`config.mk`:
```
export PLATFORM = ihp-sg13g2
export DESIGN_NAME = lighthouse_ootx_decoder
export DESIGN_NICKNAME = d
export VERILOG_FILES = /design/src/rtl/ootx_pkg.sv /design/src/rtl/ootx_crc32.sv /design/src/rtl/lighthouse_ootx_decoder.sv
export SDC_FILE = /design/constraint.sdc
export NUM_CORES = 1
export LEC_CHECK = 0
export ABC_AREA = 1
export BUFFER_PORTS_ARGS = -buffer_cell sg13g2_buf_2
export CORE_UTILIZATION = 40
export DETAILED_ROUTE_END_ITERATION = 8
export GPL_TIMING_DRIVEN = 0
export PLACE_DENSITY = 0.61
export RECOVER_POWER = 50
export SLEW_MARGIN = 20
export SYNTH_ARGS = -nofsm -noshare
export SYNTH_HDL_FRONTEND = slang
export SYNTH_SLANG_ARGS = --single-unit
```
`constraint.sdc`:
```
create_clock -name clk -period 2.1 [get_ports clk]
set_input_delay 0.21 -clock clk [delete_from_list [all_inputs] [get_ports clk]]
set_output_delay 0.21 -clock clk [all_outputs]
set_load 0.01 [all_outputs]
```
`src/rtl/ootx_pkg.sv`:
```
// Shared definitions for the lighthouse OOTX frame decoder: state encoding,
// CRC-32 constants and a byte-wide reflected CRC-32 update function.
package ootx_pkg;

  typedef enum logic [1:0] {
    ST_HUNT    = 2'd0,
    ST_LEN     = 2'd1,
    ST_PAYLOAD = 2'd2,
    ST_CRC     = 2'd3
  } state_t;

  localparam logic [31:0] CRC32_POLY   = 32'hEDB8_8320;
  localparam logic [31:0] CRC32_INIT   = 32'hFFFF_FFFF;
  localparam logic [31:0] CRC32_XOROUT = 32'hFFFF_FFFF;

  localparam int unsigned DEFAULT_PREAMBLE_ZEROS = 17;

  // Reflected CRC-32 advanced by one byte, LSB first.
  function automatic logic [31:0] crc32_byte(input logic [31:0] crc, input logic [7:0] data);
    logic [31:0] c;
    c = crc ^ {24'd0, data};
    for (int i = 0; i < 8; i++) begin
      c = c[0] ? ((c >> 1) ^ CRC32_POLY) : (c >> 1);
    end
    return c;
  endfunction

endpackage

```
`src/rtl/ootx_crc32.sv`:
```
// Registered CRC-32 accumulator fed one payload byte per byte_en pulse.
module ootx_crc32
  import ootx_pkg::*;
(
  input  logic        clk,
  input  logic        reset,
  input  logic        clear,
  input  logic        byte_en,
  input  logic [7:0]  data,
  output logic [31:0] crc
);

  always_ff @(posedge clk or posedge reset) begin
    if (reset) begin
      crc <= CRC32_INIT;
    end else if (clear) begin
      crc <= CRC32_INIT;
    end else if (byte_en) begin
      crc <= crc32_byte(crc, data);
    end
  end

endmodule

```
`src/rtl/lighthouse_ootx_decoder.sv`:
```
// Reassembles lighthouse OOTX frames from per-sync-pulse data bits and streams payload bytes.
// Define OOTX_CRC_EN to build the CRC-32 check; otherwise crc_ok reads 1 on every frame_done.
module lighthouse_ootx_decoder
  import ootx_pkg::*;
#(
  parameter int unsigned MAX_LEN        = 64,
  parameter int unsigned PREAMBLE_ZEROS = DEFAULT_PREAMBLE_ZEROS
) (
  input  logic        clk,
  input  logic        reset,
  input  logic        bit_in,
  input  logic        bit_strobe,
  output logic [7:0]  byte_out,
  output logic        byte_strobe,
  output logic        frame_start,
  output logic        frame_done,
  output logic        crc_ok,
  output logic        error,
  output logic [15:0] length
);

  localparam int unsigned   ZW   = $clog2(PREAMBLE_ZEROS + 1);
  localparam logic [ZW-1:0] ZMAX = ZW'(PREAMBLE_ZEROS);

  state_t        r_state;
  logic [ZW-1:0] r_zcount;
  logic [3:0]    r_bitcnt;
  logic          r_sync;
  logic          r_crc_hi;
  logic [15:0]   r_shift;
  logic [15:0]   r_bytes_left;
  logic [7:0]    r_hold;
  logic          r_emit2;

  logic [15:0]   w_shift_next;
  logic [15:0]   w_len;
  logic          w_crc_ok;

  assign w_shift_next = {r_shift[14:0], bit_in};
  assign w_len        = {r_shift[7:0], r_shift[15:8]};

`ifdef OOTX_CRC_EN
  logic [15:0] r_crc_lo;
  logic [31:0] w_crc_acc;
  logic [31:0] w_crc_rx;

  ootx_crc32 u_crc (
    .clk     (clk),
    .reset   (reset),
    .clear   (frame_start),
    .byte_en (byte_strobe),
    .data    (byte_out),
    .crc     (w_crc_acc)
  );

  // Received CRC bytes arrive c0,c1 then c2,c3.
  assign w_crc_rx = {w_shift_next[7:0], w_shift_next[15:8], r_crc_lo[7:0], r_crc_lo[15:8]};
  assign w_crc_ok = ((w_crc_acc ^ CRC32_XOROUT) == w_crc_rx);

  always_ff @(posedge clk or posedge reset) begin
    if (reset) begin
      r_crc_lo <= 16'd0;
    end else if (bit_strobe && r_state == ST_CRC && !r_sync && r_bitcnt == 4'd15 && !r_crc_hi) begin
      r_crc_lo <= w_shift_next;
    end
  end
`else
  assign w_crc_ok = 1'b1;
`endif

  always_ff @(posedge clk or posedge reset) begin
    if (reset) begin
      r_state      <= ST_HUNT;
      r_zcount     <= '0;
      r_bitcnt     <= 4'd0;
      r_sync       <= 1'b0;
      r_crc_hi     <= 1'b0;
      r_shift      <= 16'd0;
      r_bytes_left <= 16'd0;
      r_hold       <= 8'd0;
      r_emit2      <= 1'b0;
      byte_out     <= 8'd0;
      byte_strobe  <= 1'b0;
      frame_start  <= 1'b0;
      frame_done   <= 1'b0;
      crc_ok       <= 1'b0;
      error        <= 1'b0;
      length       <= 16'd0;
    end else begin
      byte_strobe <= 1'b0;
      frame_start <= 1'b0;
      frame_done  <= 1'b0;
      error       <= 1'b0;

      if (r_emit2) begin
        byte_out    <= r_hold;
        byte_strobe <= 1'b1;
        r_emit2     <= 1'b0;
      end

      if (bit_strobe) begin
        case (r_state)
          ST_HUNT: begin
            if (!bit_in) begin
              if (r_zcount != ZMAX) r_zcount <= r_zcount + ZW'(1);
            end else begin
              if (r_zcount == ZMAX) begin
                r_state  <= ST_LEN;
                r_bitcnt <= 4'd0;
                r_sync   <= 1'b0;
                r_crc_hi <= 1'b0;
              end
              r_zcount <= '0;
            end
          end

          default: begin
            if (r_sync) begin
              r_sync <= 1'b0;
              if (!bit_in) begin
                // A failed sync zero is also the first zero of the next preamble.
                error    <= 1'b1;
                r_state  <= ST_HUNT;
                r_zcount <= ZW'(1);
              end else begin
                case (r_state)
                  ST_LEN: begin
                    if (w_len > 16'(MAX_LEN)) begin
                      error    <= 1'b1;
                      r_state  <= ST_HUNT;
                      r_zcount <= '0;
                    end else begin
                      frame_start  <= 1'b1;
                      length       <= w_len;
                      r_bytes_left <= w_len;
                      crc_ok       <= 1'b0;
                      r_state      <= (w_len == 16'd0) ? ST_CRC : ST_PAYLOAD;
                    end
                  end
                  ST_PAYLOAD: begin
                    if (r_bytes_left == 16'd0) r_state <= ST_CRC;
                  end
                  default: ;
                endcase
              end
            end else begin
              r_shift  <= w_shift_next;
              r_bitcnt <= r_bitcnt + 4'd1;
              if (r_bitcnt == 4'd15) begin
                case (r_state)
                  ST_PAYLOAD: begin
                    byte_out     <= w_shift_next[15:8];
                    byte_strobe  <= 1'b1;
                    r_hold       <= w_shift_next[7:0];
                    r_emit2      <= (r_bytes_left > 16'd1);
                    r_bytes_left <= (r_bytes_left > 16'd1) ? r_bytes_left - 16'd2 : 16'd0;
                    r_sync       <= 1'b1;
                  end
                  ST_CRC: begin
                    if (!r_crc_hi) begin
                      r_crc_hi <= 1'b1;
                      r_sync   <= 1'b1;
                    end else begin
                      frame_done <= 1'b1;
                      crc_ok     <= w_crc_ok;
                      r_state    <= ST_HUNT;
                      r_zcount   <= '0;
                    end
                  end
                  default: r_sync <= 1'b1;
                endcase
              end
            end
          end
        endcase
      end
    end
  end

endmodule
```
# Yosys cells after proc, flatten, opt, wreduce, memory -nomap -nowiden
# Index checks and enable logic that the tools add are counted.
# word_totals
ff_bits	83
in_bits	4
out_inout_bits	29
wordCells	149
# op_classes
n_addsub	3
magnitude_cmp	2
eq_ne	17
mux	86
bitwise	3
reduce_logical	22
# op_table
op	n
16-bit 2-to-1 mux	7
5-bit 2-to-1 mux	10
1-bit 2-to-1 mux	48
8-bit 2-to-1 mux	6
16-bit zero test	2
2-bit 2-to-1 mux	10
16-bit by 1-bit > comparator with 1-bit output (second input constant)	1
16-bit by 7-bit > comparator with 1-bit output (second input constant)	1
4-bit 2-to-1 mux	4
8-bit AND reduction	2
16-bit by 2-bit subtractor with 16-bit output (second input constant)	1
7-bit AND reduction	2
6-bit AND reduction	2
2-bit nonzero test	6
5-bit inequality test (second input constant)	2
3-bit nonzero test	3
2-bit inequality test (second input constant)	4
4-bit by 2-bit inequality test with 1-bit output (second input constant)	2
3-bit AND reduction	2
5-bit by 1-bit adder with 5-bit output (second input constant)	1
5-bit == test (second input constant)	1
5-bit by 2-bit inequality test with 1-bit output (second input constant)	1
5-bit AND reduction	1
4-bit by 1-bit adder with 4-bit output (second input constant)	1
9 further kinds	13

# Longest topological paths before layout
# Gate-level depths: netlist of the first run.
# logic_depth
depth_word	7
ltp_mapped	12
depth_no_buf	11

# Least setup slack after synthesis of the first run
# Ideal clock, no wire load.
# synth_path
path_kind	register -> register
startpoint	register r_bytes_left[1]
endpoint	register r_bytes_left[10]
setup_time_ns	0.125
t_arrival_ns	1.047
required_ns	1.975
path_slack_ns	0.929
path_stages_with_launch	10
n_path_buf	1
period_less_slack_ns	1.171
cell_sequence	dfrbpq_1 -> nor2_2 -> nand3_1 -> nor3_2 -> nand3_1 -> nor3_2 -> nor2b_2 -> buf_4 -> o21ai_1 -> a21oi_1
# synth_via
elab_chain_len	5
word_cells_on_any_way	6
cone_classes	add/sub: 1; order compare: 1; mux: 4
# synth_lines
element	line_no	source
from (decl)	lighthouse_ootx_decoder.sv:31	logic [15:0] r_bytes_left;
from (signal assigned)	lighthouse_ootx_decoder.sv:135	r_bytes_left <= w_len;
from (signal assigned)	lighthouse_ootx_decoder.sv:156	r_bytes_left <= (r_bytes_left > 16'd1) ? r_bytes_left - 16'd2 : 16'd0;
16-bit by 2-bit subtractor with 16-bit output / 16-bit by 1-bit > comparator with 1-bit output (equally long branches)	lighthouse_ootx_decoder.sv:156	
16-bit 2-to-1 mux (*)	lighthouse_ootx_decoder.sv:156	
16-bit 2-to-1 mux (*)	lighthouse_ootx_decoder.sv:150	case (r_state)
16-bit 2-to-1 mux (*)	lighthouse_ootx_decoder.sv:149	if (r_bitcnt == 4'd15) begin
16-bit 2-to-1 mux (*)	lighthouse_ootx_decoder.sv:118	if (r_sync) begin
# Mark *: on every way between the ends. The rest lies on a longest branch, timed or not. The select of a mux whose other input is x is not followed.
# A chain may end at the register's enable or synchronous reset.

# Worst setup path after layout of the first run
# layout_path
startpoint	register r_bitcnt[0]
endpoint	register r_hold[1]
# layout_via
elab_chain_len	2
# layout_lines
element	line_no	source
from (decl)	lighthouse_ootx_decoder.sv:27	logic [3:0] r_bitcnt;
from (signal assigned)	lighthouse_ootx_decoder.sv:148	r_bitcnt <= r_bitcnt + 4'd1;
4-bit == test	lighthouse_ootx_decoder.sv:149	
5-bit AND reduction (no source line)	--	
to (signal assigned)	lighthouse_ootx_decoder.sv:154	r_hold <= w_shift_next[7:0];
to (decl)	lighthouse_ootx_decoder.sv:32	logic [7:0] r_hold;
# No other way between the ends.

==> results.txt, run 1 <==
Pin placement for this block handled 33 I/O pins. Critical path class: flip-flop to flip-flop. For this design, the sink count on the clock tree is 83.

Clock tree root driver cell: sg13g2_buf_4. The library cell with the largest summed area after synthesis was sg13g2_dfrbpq_1. The tools report the largest net degree at the start of global routing as 17.

The wire length of the first global-routing pass was 21000 um. The first detailed-routing pass took 4 iterations. After synthesis, the netlist uses 29 different library cells. Clock skew on the completed layout was measured at 0.00374 ns. The antenna diode count is 0.

In this run the tightest slew margin relative to its limit is 89.2%. Leading cell type by number of instances after synthesis: sg13g2_dfrbpq_1. The core region is 17000 sq um.

The commonest cells after synthesis are sg13g2_dfrbpq_1, sg13g2_nand2_1, sg13g2_o21ai_1. The run gives 1 as the total number of yosys warnings. Count of maximum capacitance violations: 0. The mean cell area of the mapped netlist works out to 15.9 sq um. Derived from the worst setup path, the maximum achievable clock frequency is 0.552 GHz. OpenSTA, run right after detailed placement, puts the worst setup slack at 0.313 ns. The logs give 3330 for the number of global-route vias before repair and 0 for the count of final setup violators. The worst setup path is captured at a flip-flop. The effective utilization at floorplan came out at 41.4%.

Across all setup checks in the final design, the least slack found is 0.287 ns. The slowest cell on the critical path is sg13g2_nor3_2. Setup repair after global routing left no endpoint under its margin.

The cell area that synthesis handed to floorplanning was 7050 sq um. Across the VDD grid, the largest voltage drop is 10300 uV. Synthesis inferred 83 register bits. The sum of routed wire length over all layers is 12900 um.

The total overflow left after global routing is 0. The synthesis-to-layout area growth came out at 13.0%. The logs give 28200 sq um for the total die area and 34 for the number of cell rows.

In this run, post-CTS repair resized a total of 0 instances. Quantity of hold-fixing buffers added after cts: 0. The tools report the startpoint type of the worst setup path as a flip-flop. For the worst flop-to-flop path, the logic depth is 12. The clock reaches the later pin of the worst-skew pair after 0.34 ns.

At the end of routability-driven placement, the weighted congestion stood at 0.452. The filler cells instantiated in the layout total 1032. For this design the static power due to leakage is 597 nW.

After clock tree synthesis, the clock-pin slew on the worst setup and hold paths is 0.04 ns. The run finished, with violations left. After detailed routing, the number of vias per cell comes to 5.95. The startpoint identified for the worst register-to-register timing path is r_bitcnt[0]. Number of buffers on the longest clock path: 2.

The clock tree synthesis step divided the H-tree into 4 levels. Buffers placed on the I/O ports in this run total 32. Dividing total power by cell area gives a power density of 477 nW/um^2.

The net count of the mapped netlist came out at 447. The signal on the critical path passes through nand2_2 -> nor2b_2 -> nand2_1 -> inv_2 -> nand3_1 -> nor3_2 -> inv_2 -> buf_4 -> buf_1 -> buf_4 -> buf_1 -> o21ai_1. The top cell type by area accounts for 57.7% of the synthesized area. The area used by multi-input combinational logic is 2530 sq um, and the count of pins over their slew limit is 0. After detailed routing, the number of remaining DRC violations is 0. From left edge to right edge, the die measures 168 um. The worst-margin pin slew works out to 0.272 ns.

Once detailed placement completed, the half-perimeter wirelength came to 9820 um. Across the placement rows, the number of tap cells is 0. The most used flip-flop cell after synthesis is sg13g2_dfrbpq_1. The final critical path takes up 86.3% of the cycle. In the final timing run, aggregate negative setup slack is 0 ns.

In this run the post-CTS setup repair buffer count came out at 0. TritonCTS built the clock tree. Data on the critical path arrives at its endpoint at 2.02 ns. The height of the die came out at 168 um. Sorting the synthesized cells by area gives the leading types as sg13g2_dfrbpq_1, sg13g2_nand2_1, sg13g2_o21ai_1. The number of endpoints with negative hold slack in the final report was 0; the largest fanout on the critical path was 8. Global routing used 6.57% of the available tracks.

Synthesis produced a netlist whose cell count is 443. In this run the worst setup path terminates at r_hold[1]. The tools report the register cell area after layout as 4070 sq um. TritonCTS created 17 clock buffers. Time the worst path needs with I/O delays and setup: 1.81 ns. The logs give 0 for the number of antenna violations at the first check in global routing and 1 for the number of max-fanout violations in the final report. The share of synthesized area occupied by flip-flops and latches is 57.7%. The final reports fail on max-fanout violations. For the setup slack of the worst register-to-register path, the log shows 0.29 ns. The number of violations reported at the end of detailed-routing iteration 0 was 149.

The post-detailed-route wirelength per cell works out to 24.0 um. The tools report the remaining antenna violation count after routing as 0. Cells fill 46.8% of the core in the end. At the end of the flow, the number of nets in the layout was 528.

The total power is 3.80 mW, and the highest cell delay on the worst timing path is 0.26 ns. The detailed router placed 3182 vias in this run. The worst min-delay path class was input pin to flip-flop. The post-route netlist has 7.48% of its cells at a drive strength greater than 1. The endpoint identified for the worst register-to-register timing path is r_hold[1]. In this run the worst setup path begins at r_bitcnt[0]. STA puts the critical path data required time at 2.31 ns.
==> cells in the final DEF, fill, tap and decap left out, drive strengths merged <==
master  synthesis  layout
nand3          21      21
a22oi          10      10
nand2b          3       3
inv            53      66
nor2           54      54
mux2            2       2
a21o            2       2
nand3b          1       1
nor4            2       2
nor2b          15      15
buf            14      93
nand4           2       2
o21ai          55      55
and2            1       1
xnor2           1       1
a21oi          29      29
nand2          84      84
and3            1       1
dfrbpq         83      83
xor2            1       1
nor3            9       9
==> through the flow <==
step,hold WS [ns],std cells,area (sq um)
after floorplan,0.268,443,7050
after global placement,0.265,475,7340
after detailed placement,0.267,505,7560
after CTS,0.0752,535,8020
after global routing,0.0748,535,7970
final,0.0794,535,7970
==> report_power, final <==
group | total [mW] | switching (mW) | internal (mW)
combinational | 0.388 | 0.259 | 0.129
sequential | 2.39 | 0.0818 | 2.30
clock | 1.03 | 0.434 | 0.594
==> state kept, by name (all words and copies together) (netlist names), 2 cells and up <==
register      flops
length           16
r_bytes_left     16
r_shift          16
byte_out          8
r_hold            8
r_zcount          5
r_bitcnt          4
r_state           2
==> worst min path at each step <==
stage / from / endpoint / slack, ns / cells after the start
2_1_floorplan: r_shift[6] / r_shift[7] / 0.27 / 2
3_3_place_gp: length[8] / length[8] / 0.27 / 1
3_5_place_dp: length[14] / length[14] / 0.27 / 1
4_1_cts: bit_strobe / error / 0.08 / 3
5_1_grt: bit_strobe / error / 0.07 / 3
6_report: bit_strobe / error / 0.08 / 3
==> metal layers <==
| metal | wire, um | track usage (%) | up-vias |
|---|---|---|---|
| Metal2 | 6850 | 16.2 | 1455 |
| Metal3 | 5750 | 10.6 | 39 |
| Metal5 | 2 | 0 | - |
| Metal4 | 250 | 0.0808 | 2 |
| Metal1 | - | - | 1686 |
==> layout make-up <==
| class | count | share of cell area (%) |
|---|---|---|
| plain buffers | 14 | 1.98 |
| clock buffers | 17 | 4.92 |
| clock inverters | 13 | 0.888 |
| inverters | 53 | 3.69 |
| multi-input cells | 293 | 31.8 |
| flip-flops and latches | 83 | 51.0 |
| repair buffers | 62 | 5.72 |
==> critical path: cells and delay by family, from the launching register on <==
family | cells | cell delay (ns)
flip-flops | 1 | 0.21
buffers and inverters | 6 | 0.71
AND/OR/NAND/NOR | 5 | 0.64
AO/OA/AOI/OAI | 1 | 0.12
==> cell families (layout without fill, tap and decap cells) <==
kind of cell	count (synthesis)	after routing	synth area share, %
xor gates and xnor gates	2	2	0.412
and+or+nand+nor	193	193	22.3
buffers and inverters	67	159	6.41
AOI/OAI and AO/OA	96	96	12.7
DFF	83	83	57.7
muxes	2	2	0.515
Note: power is estimated with default switching activity, not from simulation.
==> run 2, diff against run 1 <==
--- a/config.mk
+++ b/config.mk
@@ -5,7 +5,7 @@
 export SDC_FILE = /design/constraint.sdc
 export NUM_CORES = 1
 export LEC_CHECK = 0
-export ABC_AREA = 1
+export ABC_AREA = 0
 export BUFFER_PORTS_ARGS = -buffer_cell sg13g2_buf_2
 export CORE_UTILIZATION = 40
 export DETAILED_ROUTE_END_ITERATION = 8
==> results.txt, run 2 <==
The number of antenna violations at the first check in global routing came out at 0. The count of distinct cell types in the synthesized netlist is 32. For the number of endpoints with negative hold slack in the final report, the log shows 0. Final routed DRC violation total: 0. The path with the worst hold slack has its endpoint at r_shift[0]. Net switching is 22.2% of the power. The logs give 455 for the count of non-filler cells in the finished layout and 4 for the CTS H-tree depth. For this run, the leading register cell type out of synthesis is sg13g2_dfrbpq_1. Tap insertion was completed with 0 tapcells.

Leaving out fill and tap cells, the most frequent cell in the layout is sg13g2_dfrbpq_1. The worst-case IR drop observed on VDD is 3380 uV. After layout, the worst path uses 84.3% of the clock period. The number of antenna diodes in the final layout is 0.

For the total power, the log shows 4.61 mW. Static timing analysis puts the maximum clock frequency at 0.565 GHz. The flow ran to the end, but the final reports show violations. The tools report the internal portion of total power as 3.59 mW. The synthesis-to-layout area growth works out to 13.1%. The clock-pin slew on the worst setup and hold paths came out at 0.03 ns. In this run the most critical hold path is launched from bit_in. The height of the die was 167 um; the setup TNS after final layout was 0 ns. The share of total power dissipated in sequential elements is 62.5%. The worst reg2reg path depth was 10. After synthesis, the cell types taking the most area are sg13g2_dfrbpq_1, sg13g2_mux2_1, sg13g2_o21ai_1. STA classifies the critical path endpoint as a flip-flop. Buffers inserted to repair hold after CTS numbered 0. The critical path is of the flip-flop to flip-flop type. The top cell types in the final layout, fill and taps aside, are sg13g2_dfrbpq_1, sg13g2_buf_1, sg13g2_o21ai_1, sg13g2_inv_1, sg13g2_mux2_1.

The logs give 365 for the synthesized instance count and 0.0781 ns for the final hold slack. The run gives 95 as the number of violations reported at the end of detailed-routing iteration 0. For the arrival time at the worst endpoint, the log shows 1.98 ns.

The core occupancy in the finished layout was 46.6%. After detailed routing, the average wire length per cell comes to 26.5 um. The run gives 2.31 ns as the endpoint required time on the critical path. The total number of yosys warnings was 1; the die outline width was 167 um.

In this run the tightest slew margin relative to its limit is 84.8%. For the cell area reported after detailed placement, the log shows 7430 sq um. Timing analysis after detailed placement gives a worst setup slack of 0.191 ns. The run gives 4 as the count of TritonRoute iterations in the first routing pass. By count the netlist is led by sg13g2_dfrbpq_1, sg13g2_o21ai_1, sg13g2_mux2_1. The run gives 17 as the largest net degree at the start of global routing. The power per standard cell area is 588 nW/um^2.

The tools report the clock tree root driver cell as sg13g2_buf_4. Share of Yosys cell area claimed by the top area cell type: 58.6%. The worst register-to-register path begins at r_shift[9]. Setup repair after global routing left no endpoint under its margin.

The tools report the count of pins over their slew limit as 0. Setup violations remaining at the end of the flow were counted as 0. For the count of maximum capacitance violations, the log shows 0. For the pin with the worst max-slew slack, the measured transition is 0.381 ns.

Library cell with the largest summed area after synthesis: sg13g2_dfrbpq_1. The largest fanout on the critical path is 8, and the total leakage power is 600 nW. Across the routed clock network, the largest skew measured is 0.00455 ns. The worst hold path passes through 2 cells.

STA classifies the critical path startpoint as a flip-flop. Of the synthesized area, sequential elements account for 58.6%. The core region is 16800 sq um. Proportion of power drawn by the clock network: 22.2%. The tools report the endpoint of the worst-slack reg-to-reg timing path as r_bytes_left[7]. No sink is reached through more buffers than the 2 on the longest clock path. In the final layout, the registers with the most flip-flops are length (16), r_bytes_left (16), r_shift (16). The synthesized cell area was 6940 sq um; the number of nets in the finished design was 448. Subtracting the final worst setup slack from the clock period gives 1.77 ns.

Post-CTS timing repair inserted 0 buffers for setup. Setup slack on the worst reg-to-reg path comes out at 0.33 ns. The net count of the mapped netlist was 369; the detailed-placement wirelength estimate was 8780 um.

The checks that failed: max-fanout violations. By instance count, the leading cell after synthesis is sg13g2_dfrbpq_1. Count of buffers from port buffering: 30.

The portion of total power attributed to combinational logic came out at 15.3%. The run gives 1 as the number of max-fanout violations in the final report. The layout has 987 filler cells. The cell count after placement is 425, and the worst setup slack after layout is 0.329 ns. The run gives 83 as the CTS sink count.

The count of nets left with antenna violations once routing finished came out at 0. The min-delay analysis places its worst path in the category input pin to flip-flop. Using the TritonRoute via totals, the vias-per-cell ratio works out to 6.47. For the worst-skew pair, the clock arrives at the later sink with an insertion delay of 0.33 ns. The logs give 2942 for the via count and 3046 for the number of global-route vias before repair.

The wire length of the first global-routing pass was 19800 um; the number of buffers created by CTS was 17. The net load switching power is 1.03 mW, and the share of cells above drive strength 1 is 8.13%. TritonCTS built the clock tree. The total non-filler cell area in the finished layout came out at 7850 sq um. The number of cell rows is 34, and the final global-route overflow total is 0. In this run, synthesis produced a sequential element count of 83. The number of top-level pins was 33. The run gives 27800 sq um as the total die area. The effective utilization at floorplan was 41.2%; the count of instances resized after the clock tree is built was 0. The sum of routed wire length over all layers is 12000 um, and the routability congestion estimate is 0.471. Dividing the synthesized area by the synthesized cell count gives 19.0 sq um.

The tools report the global-route usage over all layers as 6.19%.
run 2: cell types whose count changed in the layout (fill, tap and decap cells not counted), sizes merged, moves of 4 or more:
cell | previous run | this run
a21oi | 29 | 22
or2 | 0 | 5
nor3 | 9 | 15
inv | 66 | 35
nor2b | 15 | 24
nor4 | 2 | 8
nand3 | 21 | 11
and4 | 0 | 4
o21ai | 55 | 37
mux2 | 2 | 30
nor2 | 54 | 26
nand2 | 84 | 19
run 2: per-layer routing:
metal	routed length (um)	track usage, %
Metal5	0	0
Metal2	6250	15.8
Metal4	216	0
Metal3	5580	9.70
run 2: cell families (layout without fill, tap and decap cells):
group | count (synthesis) | in the layout | share of synthesized area, %
flops | 83 | 83 | 58.6
buf+inv | 39 | 129 | 4.32
xor+xnor | 1 | 1 | 0.209
mux | 30 | 30 | 7.85
simple gates | 132 | 132 | 17.7
compound gates | 80 | 80 | 11.3
run 2: power groups by stage:
stage / registers (mW) / clock network, mW / logic, mW
2_1_floorplan: 2.83 / 0 / 0.531
3_3_place_gp: 2.91 / 0 / 0.691
3_5_place_dp: 2.91 / 0 / 0.719
4_1_cts: 2.89 / 1.05 / 0.724
5_1_grt: 2.93 / 1.11 / 0.790
6_report: 2.88 / 1.02 / 0.707
run 2: final cells by class:
| type | instances | area, sq um | area share (%) |
|---|---|---|---|
| Clock inverter | 13 | 70.8 | 0.902 |
| Buffer | 17 | 180 | 2.29 |
| Timing Repair Buffer | 60 | 446 | 5.69 |
| Sequential cell | 83 | 4070 | 51.8 |
| Clock buffer | 17 | 392 | 4.99 |
| Multi-Input combinational cell | 243 | 2570 | 32.8 |
| Inverter | 22 | 120 | 1.53 |
run 2: worst max-delay path by stage:
stage | startpoint | endpoint | slack, ns | cells after the start
6_report | r_shift[9] | r_bytes_left[7] | 0.33 | 10
5_1_grt | r_shift[10] | r_bytes_left[7] | 0.21 | 10
4_1_cts | r_shift[9] | r_bytes_left[7] | 0.33 | 10
3_5_place_dp | bit_in | r_bytes_left[2] | 0.19 | 12
3_3_place_gp | reset | r_bytes_left[13] | -0.34 | 2
2_1_floorplan | reset | byte_out[0] | 0.24 | 1
run 2: worst max-delay path, stage by stage (launching register included):
cell and delay, ns:
sg13g2_dfrbpq_1 0.24, sg13g2_or4_1 0.25, sg13g2_o21ai_1 0.19, sg13g2_and3_1 0.19, sg13g2_buf_8 0.09, sg13g2_nor2_2 0.04, sg13g2_buf_1 0.18, sg13g2_buf_8 0.12
sg13g2_buf_1 0.15, sg13g2_o21ai_1 0.13, sg13g2_nand2_1 0.06
